## src/rtl/dmem_arb_pkg.sv

```systemverilog
// ---------------------------------------------------------------------------
// dmem_arb_pkg
// Shared definitions for the two-port data-memory arbiter:
//   - sequencer state encoding (IDLE -> ACCESS -> RESP)
//   - RISC-V load/store funct3 codes understood by data_mem
//   - requester port identifiers
//   - round-robin winner selection helper
// ---------------------------------------------------------------------------
package dmem_arb_pkg;

    // Sequencer states, kept as plain constants for legacy tool flows.
    localparam logic [1:0] ST_IDLE   = 2'd0;
    localparam logic [1:0] ST_ACCESS = 2'd1;
    localparam logic [1:0] ST_RESP   = 2'd2;

    // funct3 access-size codes.
    localparam logic [2:0] F3_B  = 3'b000;
    localparam logic [2:0] F3_H  = 3'b001;
    localparam logic [2:0] F3_W  = 3'b010;
    localparam logic [2:0] F3_BU = 3'b100;
    localparam logic [2:0] F3_HU = 3'b101;

    // Requester identifiers (index into the per-port vectors).
    localparam logic PORT_CORE = 1'b0;
    localparam logic PORT_DBG  = 1'b1;

    // Round-robin pick: a lone requester wins outright; on a tie the port
    // that was not granted last time wins. Only meaningful when req != 0.
    function automatic logic rr_pick(input logic [1:0] req, input logic last_gnt);
        logic winner;
        if (req == 2'b11) begin
            winner = ~last_gnt;
        end else begin
            winner = req[1];
        end
        return winner;
    endfunction

endpackage

```

## src/rtl/dmem_arbiter_if.sv

```systemverilog
// ---------------------------------------------------------------------------
// dmem_arbiter_if
// Requester-side bus of the data-memory arbiter. Both ports share one
// bundle; port i occupies bit i / slice i of every vector.
//   req    [1:0]            request, held until ack
//   we     [1:0]            1 = store, 0 = load
//   funct3 [5:0]            port i at [3i+2:3i]
//   addr   [2*ADDR_WIDTH]   byte address, port i at slice i
//   wdata  [2*DATA_WIDTH]   right-aligned store data, port i at slice i
//   ack    [1:0]            pulse: request accepted, inputs captured
//   done   [1:0]            pulse: access completed
//   err                     valid with done, 1 = access rejected
//   rdata  [DATA_WIDTH]     load result, valid with done
// master = requesters, slave = arbiter.
// ---------------------------------------------------------------------------
interface dmem_arbiter_if #(
    parameter int DATA_WIDTH = 32,
    parameter int ADDR_WIDTH = 32
);
    logic [1:0]              req;
    logic [1:0]              we;
    logic [5:0]              funct3;
    logic [2*ADDR_WIDTH-1:0] addr;
    logic [2*DATA_WIDTH-1:0] wdata;
    logic [1:0]              ack;
    logic [1:0]              done;
    logic                    err;
    logic [DATA_WIDTH-1:0]   rdata;

    modport master (
        output req, we, funct3, addr, wdata,
        input  ack, done, err, rdata
    );

    modport slave (
        input  req, we, funct3, addr, wdata,
        output ack, done, err, rdata
    );
endinterface

```

## src/rtl/dmem_align_check.sv

```systemverilog
// ---------------------------------------------------------------------------
// dmem_align_check
// Combinational legality check for a single data-memory access. Rejects
// funct3 codes data_mem does not implement for the given direction and
// halfword/word accesses that are not naturally aligned.
//   we_i       1 = store, 0 = load
//   funct3_i   RISC-V funct3 of the access
//   addr_i     low two bits of the byte address
//   legal_o    1 = access may be issued to memory
// ---------------------------------------------------------------------------
module dmem_align_check
    import dmem_arb_pkg::*;
(
    input  logic       we_i,
    input  logic [2:0] funct3_i,
    input  logic [1:0] addr_i,
    output logic       legal_o
);

    // Legality decode; unsigned variants exist for loads only.
    always_comb begin
        legal_o = 1'b0;
        case (funct3_i)
            F3_B:    legal_o = 1'b1;
            F3_H:    legal_o = ~addr_i[0];
            F3_W:    legal_o = (addr_i == 2'b00);
            F3_BU:   legal_o = ~we_i;
            F3_HU:   legal_o = ~we_i & ~addr_i[0];
            default: legal_o = 1'b0;
        endcase
    end

endmodule

```

## src/rtl/dmem_arbiter.sv

```systemverilog
// ---------------------------------------------------------------------------
// dmem_arbiter
// Two-port round-robin arbiter and sequencer in front of data_mem.
// Port 0 is the core LSU, port 1 the debug/program-loader port. One access
// is in flight at a time: IDLE (grant + capture) -> ACCESS (drive memory)
// -> RESP (done/err pulse), i.e. one access every three cycles.
// Misaligned or unsupported accesses never reach memory; they complete
// with err=1 (loads return 0, stores leave memory untouched).
//
// Ports
//   clk_i          system clock, all state on posedge
//   reset_i        synchronous active-high reset
//   arb_if         requester bus (slave side), see dmem_arbiter_if
//   mem_wr_en_o    data_mem write enable
//   mem_funct3_o   data_mem access size
//   mem_addr_o     data_mem byte address
//   mem_wr_data_o  data_mem write data
//   mem_rd_data_i  data_mem combinational read data
// ---------------------------------------------------------------------------
module dmem_arbiter
    import dmem_arb_pkg::*;
#(
    parameter int DATA_WIDTH = 32,
    parameter int ADDR_WIDTH = 32
) (
    input  logic                  clk_i,
    input  logic                  reset_i,
    dmem_arbiter_if.slave         arb_if,
    output logic                  mem_wr_en_o,
    output logic [2:0]            mem_funct3_o,
    output logic [ADDR_WIDTH-1:0] mem_addr_o,
    output logic [DATA_WIDTH-1:0] mem_wr_data_o,
    input  logic [DATA_WIDTH-1:0] mem_rd_data_i
);

    logic [1:0]            state_q;
    logic [1:0]            state_d;
    logic                  last_gnt_q;

    // Captured request, held stable for the whole access.
    logic                  cap_we_q;
    logic [2:0]            cap_funct3_q;
    logic [ADDR_WIDTH-1:0] cap_addr_q;
    logic [DATA_WIDTH-1:0] cap_wdata_q;
    logic                  cap_port_q;

    logic [DATA_WIDTH-1:0] rdata_q;
    logic [1:0]            done_q;
    logic                  err_q;

    logic                  gnt_valid_s;
    logic                  gnt_port_s;
    logic [1:0]            ack_s;
    logic                  legal_s;
    logic                  in_access_s;

    // Legality is judged on the captured request so it stays constant
    // through ACCESS and RESP.
    dmem_align_check u_align_check (
        .we_i     (cap_we_q),
        .funct3_i (cap_funct3_q),
        .addr_i   (cap_addr_q[1:0]),
        .legal_o  (legal_s)
    );

    // Grant decision; ack is combinational in the grant cycle and is
    // suppressed under reset because nothing gets captured then.
    always_comb begin
        gnt_valid_s = 1'b0;
        gnt_port_s  = PORT_CORE;
        ack_s       = 2'b00;
        if ((state_q == ST_IDLE) && (arb_if.req != 2'b00) && !reset_i) begin
            gnt_valid_s = 1'b1;
            gnt_port_s  = rr_pick(arb_if.req, last_gnt_q);
            ack_s       = (gnt_port_s == PORT_DBG) ? 2'b10 : 2'b01;
        end else begin
            gnt_valid_s = 1'b0;
            gnt_port_s  = PORT_CORE;
            ack_s       = 2'b00;
        end
    end

    // Sequencer next-state logic.
    always_comb begin
        state_d = ST_IDLE;
        case (state_q)
            ST_IDLE: begin
                if (gnt_valid_s) begin
                    state_d = ST_ACCESS;
                end else begin
                    state_d = ST_IDLE;
                end
            end
            ST_ACCESS: state_d = ST_RESP;
            ST_RESP:   state_d = ST_IDLE;
            default:   state_d = ST_IDLE;
        endcase
    end

    // Sequencer state, request capture, and response registers.
    always_ff @(posedge clk_i) begin
        if (reset_i) begin
            state_q      <= ST_IDLE;
            last_gnt_q   <= 1'b1;
            cap_we_q     <= 1'b0;
            cap_funct3_q <= 3'b000;
            cap_addr_q   <= '0;
            cap_wdata_q  <= '0;
            cap_port_q   <= 1'b0;
            rdata_q      <= '0;
            done_q       <= 2'b00;
            err_q        <= 1'b0;
        end else begin
            state_q <= state_d;

            if (gnt_valid_s) begin
                last_gnt_q   <= gnt_port_s;
                cap_port_q   <= gnt_port_s;
                cap_we_q     <= arb_if.we[gnt_port_s];
                cap_funct3_q <= arb_if.funct3[3*gnt_port_s +: 3];
                cap_addr_q   <= arb_if.addr[ADDR_WIDTH*gnt_port_s +: ADDR_WIDTH];
                cap_wdata_q  <= arb_if.wdata[DATA_WIDTH*gnt_port_s +: DATA_WIDTH];
            end

            // done/err are registered at the end of ACCESS so they are high
            // exactly during the RESP cycle.
            if (state_q == ST_ACCESS) begin
                done_q <= (cap_port_q == PORT_DBG) ? 2'b10 : 2'b01;
                err_q  <= ~legal_s;
                // Stores leave rdata untouched; illegal loads return zero.
                if (!cap_we_q) begin
                    rdata_q <= legal_s ? mem_rd_data_i : '0;
                end
            end else begin
                done_q <= 2'b00;
                err_q  <= 1'b0;
            end
        end
    end

    assign in_access_s = (state_q == ST_ACCESS);

    // Write strobe is gated by reset so a reset in ACCESS commits nothing.
    assign mem_wr_en_o   = in_access_s & cap_we_q & legal_s & ~reset_i;
    assign mem_funct3_o  = cap_funct3_q;
    assign mem_addr_o    = cap_addr_q;
    assign mem_wr_data_o = cap_wdata_q;

    assign arb_if.ack   = ack_s;
    assign arb_if.done  = done_q;
    assign arb_if.err   = err_q;
    assign arb_if.rdata = rdata_q;

endmodule

```

## src/flat_wrapper.sv

```systemverilog
// flat-port wrapper written by rule: the top's interface ports become plain ports
module dmem_arbiter_flat import dmem_arb_pkg::*;
#(
    parameter int DATA_WIDTH = 32,
    parameter int ADDR_WIDTH = 32
)
  (clk_i, reset_i, mem_wr_en_o, mem_funct3_o, mem_addr_o, mem_wr_data_o, mem_rd_data_i, arb_if_req, arb_if_we, arb_if_funct3, arb_if_addr, arb_if_wdata, arb_if_ack, arb_if_done, arb_if_err, arb_if_rdata);
  dmem_arbiter_if #(.DATA_WIDTH(DATA_WIDTH), .ADDR_WIDTH(ADDR_WIDTH)) arb_if_i ();
  input  logic clk_i;
  input  logic reset_i;
  output logic mem_wr_en_o;
  output logic [2:0] mem_funct3_o;
  output logic [ADDR_WIDTH-1:0] mem_addr_o;
  output logic [DATA_WIDTH-1:0] mem_wr_data_o;
  input  logic [DATA_WIDTH-1:0] mem_rd_data_i;
  input wire logic [$bits(arb_if_i.req)-1:0] arb_if_req;
  input wire logic [$bits(arb_if_i.we)-1:0] arb_if_we;
  input wire logic [$bits(arb_if_i.funct3)-1:0] arb_if_funct3;
  input wire logic [$bits(arb_if_i.addr)-1:0] arb_if_addr;
  input wire logic [$bits(arb_if_i.wdata)-1:0] arb_if_wdata;
  output wire logic [$bits(arb_if_i.ack)-1:0] arb_if_ack;
  output wire logic [$bits(arb_if_i.done)-1:0] arb_if_done;
  output wire logic [$bits(arb_if_i.err)-1:0] arb_if_err;
  output wire logic [$bits(arb_if_i.rdata)-1:0] arb_if_rdata;
  assign arb_if_i.req = arb_if_req;
  assign arb_if_i.we = arb_if_we;
  assign arb_if_i.funct3 = arb_if_funct3;
  assign arb_if_i.addr = arb_if_addr;
  assign arb_if_i.wdata = arb_if_wdata;
  assign arb_if_ack = arb_if_i.ack;
  assign arb_if_done = arb_if_i.done;
  assign arb_if_err = arb_if_i.err;
  assign arb_if_rdata = arb_if_i.rdata;
  dmem_arbiter #(.DATA_WIDTH(DATA_WIDTH), .ADDR_WIDTH(ADDR_WIDTH)) u_core (.clk_i(clk_i), .reset_i(reset_i), .arb_if(arb_if_i), .mem_wr_en_o(mem_wr_en_o), .mem_funct3_o(mem_funct3_o), .mem_addr_o(mem_addr_o), .mem_wr_data_o(mem_wr_data_o), .mem_rd_data_i(mem_rd_data_i));
endmodule
```

## config.mk

```make
export PLATFORM = ihp-sg13g2
export DESIGN_NAME = dmem_arbiter_flat
export DESIGN_NICKNAME = d
export VERILOG_FILES = /design/src/rtl/dmem_arb_pkg.sv /design/src/rtl/dmem_arbiter_if.sv /design/src/rtl/dmem_align_check.sv /design/src/rtl/dmem_arbiter.sv /design/src/flat_wrapper.sv
export SDC_FILE = /design/constraint.sdc
export NUM_CORES = 1
export LEC_CHECK = 0
export BUFFER_PORTS_ARGS = -buffer_cell sg13g2_buf_4
export CORE_MARGIN = 35
export CORE_UTILIZATION = 48
export DETAILED_ROUTE_END_ITERATION = 10
export PLACE_DENSITY = 0.82
export SYNTH_ARGS = -nofsm -noshare
export SYNTH_HDL_FRONTEND = slang
export SYNTH_SLANG_ARGS = --single-unit
```

## constraint.sdc

```tcl
create_clock -name clk_i -period 1.5 [get_ports clk_i]
set_clock_uncertainty 0.2 [all_clocks]
set_input_delay 0.15 -clock clk_i [delete_from_list [all_inputs] [get_ports clk_i]]
set_output_delay 0.15 -clock clk_i [all_outputs]
set_load 0.01 [all_outputs]
```

==> results.yml, run 1 <==
detailed_routing:
  wire_per_inst_um: 38.9
  metal3_length_um: 17700
  dr.pass1.iters: 5
  wl_metal4_um: 4720
  via_count: 7075
  ant_nets: 0
  viasPerCell: 6.12
  drcViolationCount: 0
  routed_wl_um: 45000
  drt_iter0_drc: 897
  maxUsedRoutingLayer: "Metal5"
  wl_metal2_um: 22500
power:
  max-vdd-ir-drop_mv: 5.17
  leakage_uw: 0.320
  power_density_nw_per_um2: 464
  p_total_uw: 8250
placed_design:
  dpl_worst_slack_ns: 0.118
  dp_cells: 954
  dp_hpwl_um: 26700
  portBuffers: 276
  place_area_um2: 14100
  place_congestion: 0.617
clocking:
  clockRootBuffer: "buf_8"
  clk_path_buf_depth: 2
  cts_tree: "done"
  clock_latency_ns: 0.30
  numCtsBuffers: 17
  cts_sinks: 107
  path_clk_slew_ns: 0.03
  cts-htree-levels: 4
worst_hold_path:
  hold_depth: 5
  min_path_type: "in2reg"
cells_and_area:
  final_common_cell: "buf_4"
  antenna_cells: 0
  final_cell_mix: "280 x buf_4, 172 x dlygate4sd3_1, 107 x tiehi"
  nFillCells: 386
  multi_input_area_um2: 2870
  final_cell_area_um2: 17800
  area.sequential_um2: 5240
  nets: 1325
  drive_above_1_share: 0.283
  area_growth_pct: 89.7
  final_cell_count_no_fill: 1156
floorplanning:
  die_y_um: 210
  start_util: 0.493
  die_area_um2: 44000
  num_io_pins: 277
  fp.coreArea_um2: 19000
  rows: 36
  fp.dieW_um: 210
  nWellTaps: 0
status:
  failed_checks: "fanout limit"
  outcome: "finished, violations left"
synthesis:
  synthCells: 550
  synth_seq_area_share: 0.559
  netlist.area_leader.share: 0.559
  ys_seq_elements: 107
  ys.flop_type: "dfrbpq_1"
  ys_warn_count: 1
  synthTopCellsByArea: "dfrbpq_1 56%, a221oi_1 11%, nand2_1 8.1%, a21oi_1 6.8%, inv_1 5.9%"
  yosysTopAreaCell: "dfrbpq_1"
  avgSynthCellArea_um2: 17.0
  syn_area_um2: 9380
  synth_cell_types: 25
sta:
  fin_hold_ws_ns: 0.0324
  maxSlewHeadroom: 0.889
  max_freq_mhz: 681
  finalCritPeriodShare: 0.979
  finalMaxSlewViolations: 0
  worst_slew_pin_slew_ns: 0.278
  fin_crit_ns: 1.47
  finalSetupViolCount: 0
  setup_ws_ns: 0.0308
  hold_violations: 0
  drv_fanout: 1
critical_path:
  r2r_slack_ns: 0.05
  crit_type: "reg2out"
  crit_path_max_fanout: 5
  slowest_stage: "dfrbpq_1"
  regToRegStartpoint: "u_core.state_q[1]$_SDFF_PP0_"
  r2r-end: "u_core.mem_addr_o[16]$_SDFFE_PP0P_"
  critical_path_depth: 6
  endpoint_kind: "primary output"
  critical_path_required_ns: 1.15
  path_cells: "nor3_2 > nand2b_2 > buf_1 > buf_2 > nor2_1 > buf_4"
  critPathMaxStageDelay_ns: 0.21
  cp_top_family: "buffers and inverters"
  startpoint: "u_core.state_q[1]$_SDFF_PP0_"
  cp.arrival_ns: 1.12
  r2r_cells: 7
  path_buf_inv: 3
  crit_path_end: "arb_if_ack[0]"
  startpoint_type: "flop"
global_routing:
  grt_pass1_wl_um: 62800
  grt_pass1_vias: 6971
  grt_start_max_net_pins: 17
  grt_antenna_before_repair: 0
  overflow: 0
  grt.total_usage: 0.131
flow_run:
  maxCapViolations: 0
==> sequential cells by signal, indices dropped and copies added (netlist names) <==
signal	cells
u_core.mem_wr_data_o	32
u_core.arb_if.err	1
u_core.last_gnt_q	1
u_core.arb_if.rdata	32
u_core.state_q	2
u_core.cap_port_q	1
u_core.arb_if.done	2
u_core.mem_funct3_o	3
u_core.mem_addr_o	32
u_core.cap_we_q	1
==> how the worst min path moves through the flow <==
stage / start / endpoint / slack (ns)
floorplan: u_core.cap_port_q$_SDFFE_PP0P_ / u_core.arb_if.done[0]$_SDFF_PP0_ / 0.04
global placement: u_core.cap_port_q$_SDFFE_PP0P_ / u_core.arb_if.done[0]$_SDFF_PP0_ / 0.07
detailed placement: u_core.arb_if.rdata[19]$_SDFFE_PP0P_ / u_core.arb_if.rdata[19]$_SDFFE_PP0P_ / 0.08
CTS: reset_i / u_core.state_q[0]$_SDFF_PP0_ / 0.01
global route: reset_i / u_core.state_q[0]$_SDFF_PP0_ / 0.04
finish: reset_i / u_core.state_q[0]$_SDFF_PP0_ / 0.03
==> report_power, final <==
part | switching, uW | internal (uW)
Clock | 903 | 1610
Combinational | 658 | 831
Sequential | 109 | 4150
==> layout make-up <==
| class | count | share of cell area |
|---|---|---|
| timing repair buffer | 526 | 0.425 |
| sequential | 107 | 0.295 |
| multi-input combinational | 291 | 0.161 |
| tie | 107 | 0.0437 |
| clock buffer | 17 | 0.0421 |
| inverter | 103 | 0.0317 |
| clock inverter | 5 | 0.00153 |
==> stage by stage <==
step	TNS [ns]	util
floorplan	0	-
global placement	0	0.743
detailed placement	0	0.743
CTS	0	0.932
global route	-0.0401	0.936
finish	0	0.936
==> cell families after synthesis <==
| family | Yosys count | synth area share |
|---|---|---|
| buffers and inverters | 151 | 0.135 |
| other | 1 | 0.000774 |
| DFF | 107 | 0.559 |
| AOI/OAI and AO/OA | 173 | 0.208 |
| and+or+nand+nor | 118 | 0.0966 |
==> worst min-delay path, cell delays in order <==
cell	delay, ns
buf_4	0.08
nor3_2	0.04
nand2b_2	0.05
buf_4	0.11
inv_2	0.05
==> routing by layer <==
layer | vias to the layer above | GRT usage
Metal4 | 6 | 0.0254
Metal3 | 567 | 0.182
Metal2 | 3458 | 0.336
Metal1 | 3044 | -
Metal5 | - | 0
==> cells in the mapped netlist (all sizes together), types with 2 or more instances <==
library cell  number
a21oi             71
a221oi            68
and2               2
buf               48
dfrbpq           107
inv              103
nand2            105
nand2b             2
nor2               4
o21ai             32
==> timing repair <==
item | in CTS | in global routing
endpoints found under the setup margin | 2 | 14
hold endpoints to repair | 105 | 0
resized for setup | 1 | 5
setup buffers | 2 | 6
hold buffers | 172 | 0
pin swaps | 0 | 2
Note: power is estimated with default switching activity, not from simulation.
==> run 2, diff against run 1 <==
PLACE_DENSITY = 0.9   (was 0.82)
SKIP_LAST_GASP = 1   (was default)
==> run 2 against run 1 <==
  * Clock-buffer cell count did not move
  * Fmax fell by 12%
  * Cell count rose by 0.43%
  * Wire length rose by 13%
  * Highest routed layer unchanged
  * Die area did not move
  * The run ends with fanout limit, setup timing unresolved
==> results.yml, run 2 (same netlist as run 1, synthesis figures left out) <==
power:
  max-vdd-ir-drop_mv: 7.90
  power_density_nw_per_um2: 470
  leakage_uw: 0.320
  p_total_uw: 8440
clocking:
  clk_path_buf_depth: 2
  path_clk_slew_ns: 0.03
  cts_tree: "done"
  numCtsBuffers: 17
  clockRootBuffer: "buf_8"
  clock_latency_ns: 0.30
  cts-htree-levels: 4
  cts_sinks: 107
global_routing:
  grt_pass1_wl_um: 63700
  overflow: 0
  grt_pass1_vias: 6932
  grt_antenna_before_repair: 0
  grt.total_usage: 0.134
  grt_start_max_net_pins: 17
critical_path:
  endpoint_kind: "flop"
  path_cells: "nor3_2 > nand2b_1 > buf_8 > buf_8 > buf_8 > buf_4 > buf_8 > a221oi_1"
  critPathMaxStageDelay_ns: 0.31
  crit_type: "reg2reg"
  slowest_stage: "a221oi_1"
  r2r_cells: 8
  cpMostUsedCell: "buf_8"
  startpoint_type: "flop"
  cp.arrival_ns: 1.55
  critical_path_required_ns: 1.38
  crit_path_max_fanout: 8
floorplanning:
  rows: 36
  die_area_um2: 44000
  nWellTaps: 0
  fp.dieW_um: 210
  fp.coreArea_um2: 19000
  num_io_pins: 277
  die_y_um: 210
  start_util: 0.493
cells_and_area:
  final_cell_count_no_fill: 1161
  nets: 1330
  antenna_cells: 0
  drive_above_1_share: 0.290
  area_growth_pct: 91.5
  nFillCells: 331
  final_cell_mix: "282 x buf_4, 171 x dlygate4sd3_1, 107 x tiehi"
  final_common_cell: "buf_4"
  final_cell_area_um2: 18000
placed_design:
  place_congestion: 0.614
  portBuffers: 276
  dp_hpwl_um: 26700
  place_area_um2: 14100
  dp_cells: 959
sta:
  finalMaxSlewViolations: 0
  hold_violations: 0
  maxSlewHeadroom: 0.863
  fin_crit_ns: 1.67
  drv_fanout: 1
  setup_ws_ns: -0.169
  rsz0062_at_grt: "yes"
  finalCritPeriodShare: 1.11
  finalSetupViolCount: 11
  worst_slew_pin_slew_ns: 0.343
  max_freq_mhz: 599
detailed_routing:
  ant_nets: 0
  wire_per_inst_um: 43.6
  via_count: 7652
  viasPerCell: 6.59
  dr.pass1.iters: 5
  routed_wl_um: 50600
  drcViolationCount: 0
  drt_iter0_drc: 1016
worst_hold_path:
  hold_depth: 2
  min_path_type: "reg2reg"
flow_run:
  maxCapViolations: 0
status:
  outcome: "finished, violations left"
  failed_checks: "fanout limit, setup timing"
run 2: cell types whose count changed in the layout (fill, tap and decap cells not counted), sizes merged:
cell / before / now
buf: 371 / 376
dlygate4sd2: 0 / 1
dlygate4sd3: 172 / 171
run 2: through the flow:
step / TNS (ns) / setup slack, ns / utilization / hold WS [ns]
after floorplan: 0 / 0.398 / - / 0.0419
after global placement: 0 / 0.210 / 0.741 / 0.0687
after detailed placement: 0 / 0.150 / 0.741 / 0.0753
after CTS: -0.0462 / -0.0187 / 0.932 / 0.0584
after global routing: -1.31 / -0.168 / 0.944 / 0.0916
final: -0.441 / -0.169 / 0.944 / 0.0953
run 2: critical path, delay by kind of cell, from the launching register on:
family	cells	cell delay, ns
buffers and inverters	5	0.47
AOI/OAI and AO/OA	1	0.31
and+or+nand+nor	2	0.27
DFF	1	0.19
run 2: final timing paths:
check	startpoint	end	slack, ns
setup reg to reg	u_core.state_q[1]$_SDFF_PP0_	u_core.mem_addr_o[1]$_SDFFE_PP0P_	-0.17
setup / recovery	u_core.state_q[1]$_SDFF_PP0_	u_core.mem_addr_o[1]$_SDFFE_PP0P_	-0.17
hold reg to reg	u_core.arb_if.rdata[11]$_SDFFE_PP0P_	u_core.arb_if.rdata[11]$_SDFFE_PP0P_	0.1
hold / removal	u_core.arb_if.rdata[11]$_SDFFE_PP0P_	u_core.arb_if.rdata[11]$_SDFFE_PP0P_	0.1
run 2: repair_timing:
action / in CTS / in global routing
setup endpoints to repair: 2 / 73
hold buffers: 172 / 0
setup buffers: 3 / 6
pin swaps: 0 / 14
gates resized for setup: 4 / 39
endpoints found under the hold margin: 105 / 0
run 2: report_power, final:
group / total [uW] / internal [uW] / switching [uW]
sequential: 4260 / 4140 / 120
clock: 2600 / 1610 / 990
combinational: 1570 / 862 / 710
run 2: layer usage:
layer   track usage  vias to the layer above  wire length [um]
Metal5            0                        -               104
Metal4       0.0237                       16              7670
Metal3        0.172                      797             18300
Metal2        0.363                     3788             24600
Metal1            -                     3051                 -
run 2: cell type report:
cell class                 instances  area [um^2]  area share
timing repair buffer             531         7720       0.430
sequential                       107         5240       0.292
multi-input combinational        291         2860       0.160
tie                              107          777      0.0433
clock buffer                      17          749      0.0417
inverter                         103          566      0.0315
clock inverter                     5         27.2     0.00152
==> run 3, diff against run 2 <==
PLACE_DENSITY = default   (was 0.9)
PLACE_DENSITY_LB_ADDON = 0.3   (was default)
==> run 3 against run 2 <==
  * The flow still finishes with violations (fanout limit, setup timing)
  * Wire length is 2.3% lower
  * First-iteration DRC count decreased by 8.6%
  * Via count shrank 2.1%
  * Clock-buffer cell count unchanged
  * Critical path depth shrank 1
  * Sequential cell count did not move
  * Core utilization is 0.94 points lower
  * Fmax grew 9.0%
  * Critical endpoint is now u_core.mem_addr_o[25]$_SDFFE_PP0P_
==> results.yml, run 3 (same netlist as run 1, synthesis figures left out) <==
status:
  outcome: "finished, violations left"
  failed_checks: "fanout limit, setup timing"
critical_path:
  startpoint_type: "flop"
  cpMostUsedCell: "buf_2"
  cp.arrival_ns: 1.44
  path_buf_inv: 4
  crit_path_max_fanout: 7
  crit_type: "reg2reg"
  slowest_stage: "a221oi_1"
  endpoint_kind: "flop"
  cp_top_family: "buffers and inverters"
  critPathMaxStageDelay_ns: 0.25
  path_cells: "nor3_2 > nand2b_2 > buf_4 > buf_2 > buf_2 > buf_2 > a221oi_1"
  critical_path_required_ns: 1.41
global_routing:
  grt_busiest_layer: "Metal2"
  overflow: 0
  grt_antenna_before_repair: 0
  grt.total_usage: 0.135
  grt_start_max_net_pins: 17
  use_metal4: 0.0257
  use_metal2: 0.355
  grt_pass1_vias: 7015
  grt_pass1_wl_um: 64600
  grt_use_metal3: 0.181
clocking:
  path_clk_slew_ns: 0.03
  cts_sinks: 107
  clockRootBuffer: "buf_8"
  clock_latency_ns: 0.30
  clk_path_buf_depth: 2
  numCtsBuffers: 17
  cts_tree: "done"
  cts-htree-levels: 4
cells_and_area:
  final_cell_mix: "282 x buf_4, 173 x dlygate4sd3_1, 107 x dfrbpq_1, 107 x tiehi, 106 x inv_1"
  nFillCells: 352
  final_util: 0.935
  nets: 1326
  area.sequential_um2: 5240
  final_common_cell: "buf_4"
  antenna_cells: 0
  drive_above_1_share: 0.290
  area_growth_pct: 89.6
  multi_input_area_um2: 2880
detailed_routing:
  drt_iter0_drc: 929
  wire_per_inst_um: 42.7
  ant_nets: 0
  viasPerCell: 6.48
  routed_wl_um: 49400
  drcViolationCount: 0
  via_count: 7495
  dr.pass1.iters: 5
floorplanning:
  rows: 36
  start_util: 0.493
  die_area_um2: 44000
  fp.dieW_um: 210
  num_io_pins: 277
  nWellTaps: 0
  die_y_um: 210
  fp.coreArea_um2: 19000
sta:
  finalSetupViolCount: 3
  setup-tns-final_ns: -0.0688
  drv_fanout: 1
  hold_violations: 0
  worst_slew_pin_slew_ns: 0.270
  maxSlewHeadroom: 0.893
  setup_ws_ns: -0.0316
  max_freq_mhz: 653
  finalCritPeriodShare: 1.02
  finalMaxSlewViolations: 0
  fin_crit_ns: 1.53
power:
  power_density_nw_per_um2: 470
  leakage_uw: 0.326
  max-vdd-ir-drop_mv: 9.58
  p_total_uw: 8360
flow_run:
  maxCapViolations: 0
placed_design:
  dpl_worst_slack_ns: 0.0994
  portBuffers: 276
  dp_hpwl_um: 27200
  place_congestion: 0.627
worst_hold_path:
  min_path_type: "in2reg"
-- run 3: cell count changes in the layout (fill, tap and decap cells not counted), moves of 2 or more --
| cell | before | now |
|---|---|---|
| buf_1 | 51 | 48 |
| buf_16 | 18 | 16 |
| dlygate4sd3_1 | 171 | 173 |
| buf_2 | 14 | 20 |
| nand2_2 | 1 | 3 |
| buf_8 | 11 | 4 |
| nand2_1 | 104 | 102 |
-- run 3: worst reg2reg max path, stage delays in order, from the launching register on --
cell and delay (ns):
dfrbpq_1 0.20, nor3_2 0.11, nand2b_2 0.11, buf_4 0.13, buf_2 0.11, buf_2 0.12
buf_2 0.12, a221oi_1 0.25
-- run 3: timing repair --
action / in CTS / in global routing
gates resized for setup: 6 / 20
pin swaps: 2 / 4
setup endpoints to repair: 2 / 59
endpoints found under the hold margin: 105 / 0
hold buffers: 174 / 0
setup buffers: 3 / 6
-- run 3: path summary, 6_finish.rpt --
path,startpoint,end,slack [ns],cells past startpoint
worst min register to register,u_core.cap_port_q$_SDFFE_PP0P_,u_core.arb_if.done[1]$_SDFF_PP0_,0.11,1
worst min-delay path,reset_i,u_core.state_q[0]$_SDFF_PP0_,0.04,5
worst max register to register,u_core.state_q[0]$_SDFF_PP0_,u_core.mem_addr_o[25]$_SDFFE_PP0P_,-0.03,7
worst max-delay path,u_core.state_q[0]$_SDFF_PP0_,u_core.mem_addr_o[25]$_SDFFE_PP0P_,-0.03,7
-- run 3: layer usage --
metal,routed length (um),vias to the layer above
Metal1,-,3044
Metal2,24100,3743
Metal3,18800,698
Metal4,6440,10
Metal5,75,-
-- run 3: stage by stage --
stage	hold WS, ns	cells	instance area [um^2]
finish	0.0417	1157	17800
CTS	0.00980	1151	17700
global placement	0.0571	953	14000
global route	0.0417	1157	17800
detailed placement	0.0587	953	14000
floorplan	0.0419	656	10100
-- run 3: layout make-up --
cell class / count / share of cell area
tie: 107 / 0.0437
inverter: 103 / 0.0318
sequential: 107 / 0.295
clock buffer: 17 / 0.0422
clock inverter: 5 / 0.00153
timing repair buffer: 527 / 0.424
multi-input combinational: 291 / 0.162
-- run 3: power by group --
part / switching [uW] / internal (uW)
registers: 119 / 4140
clock network: 964 / 1610
logic: 698 / 825
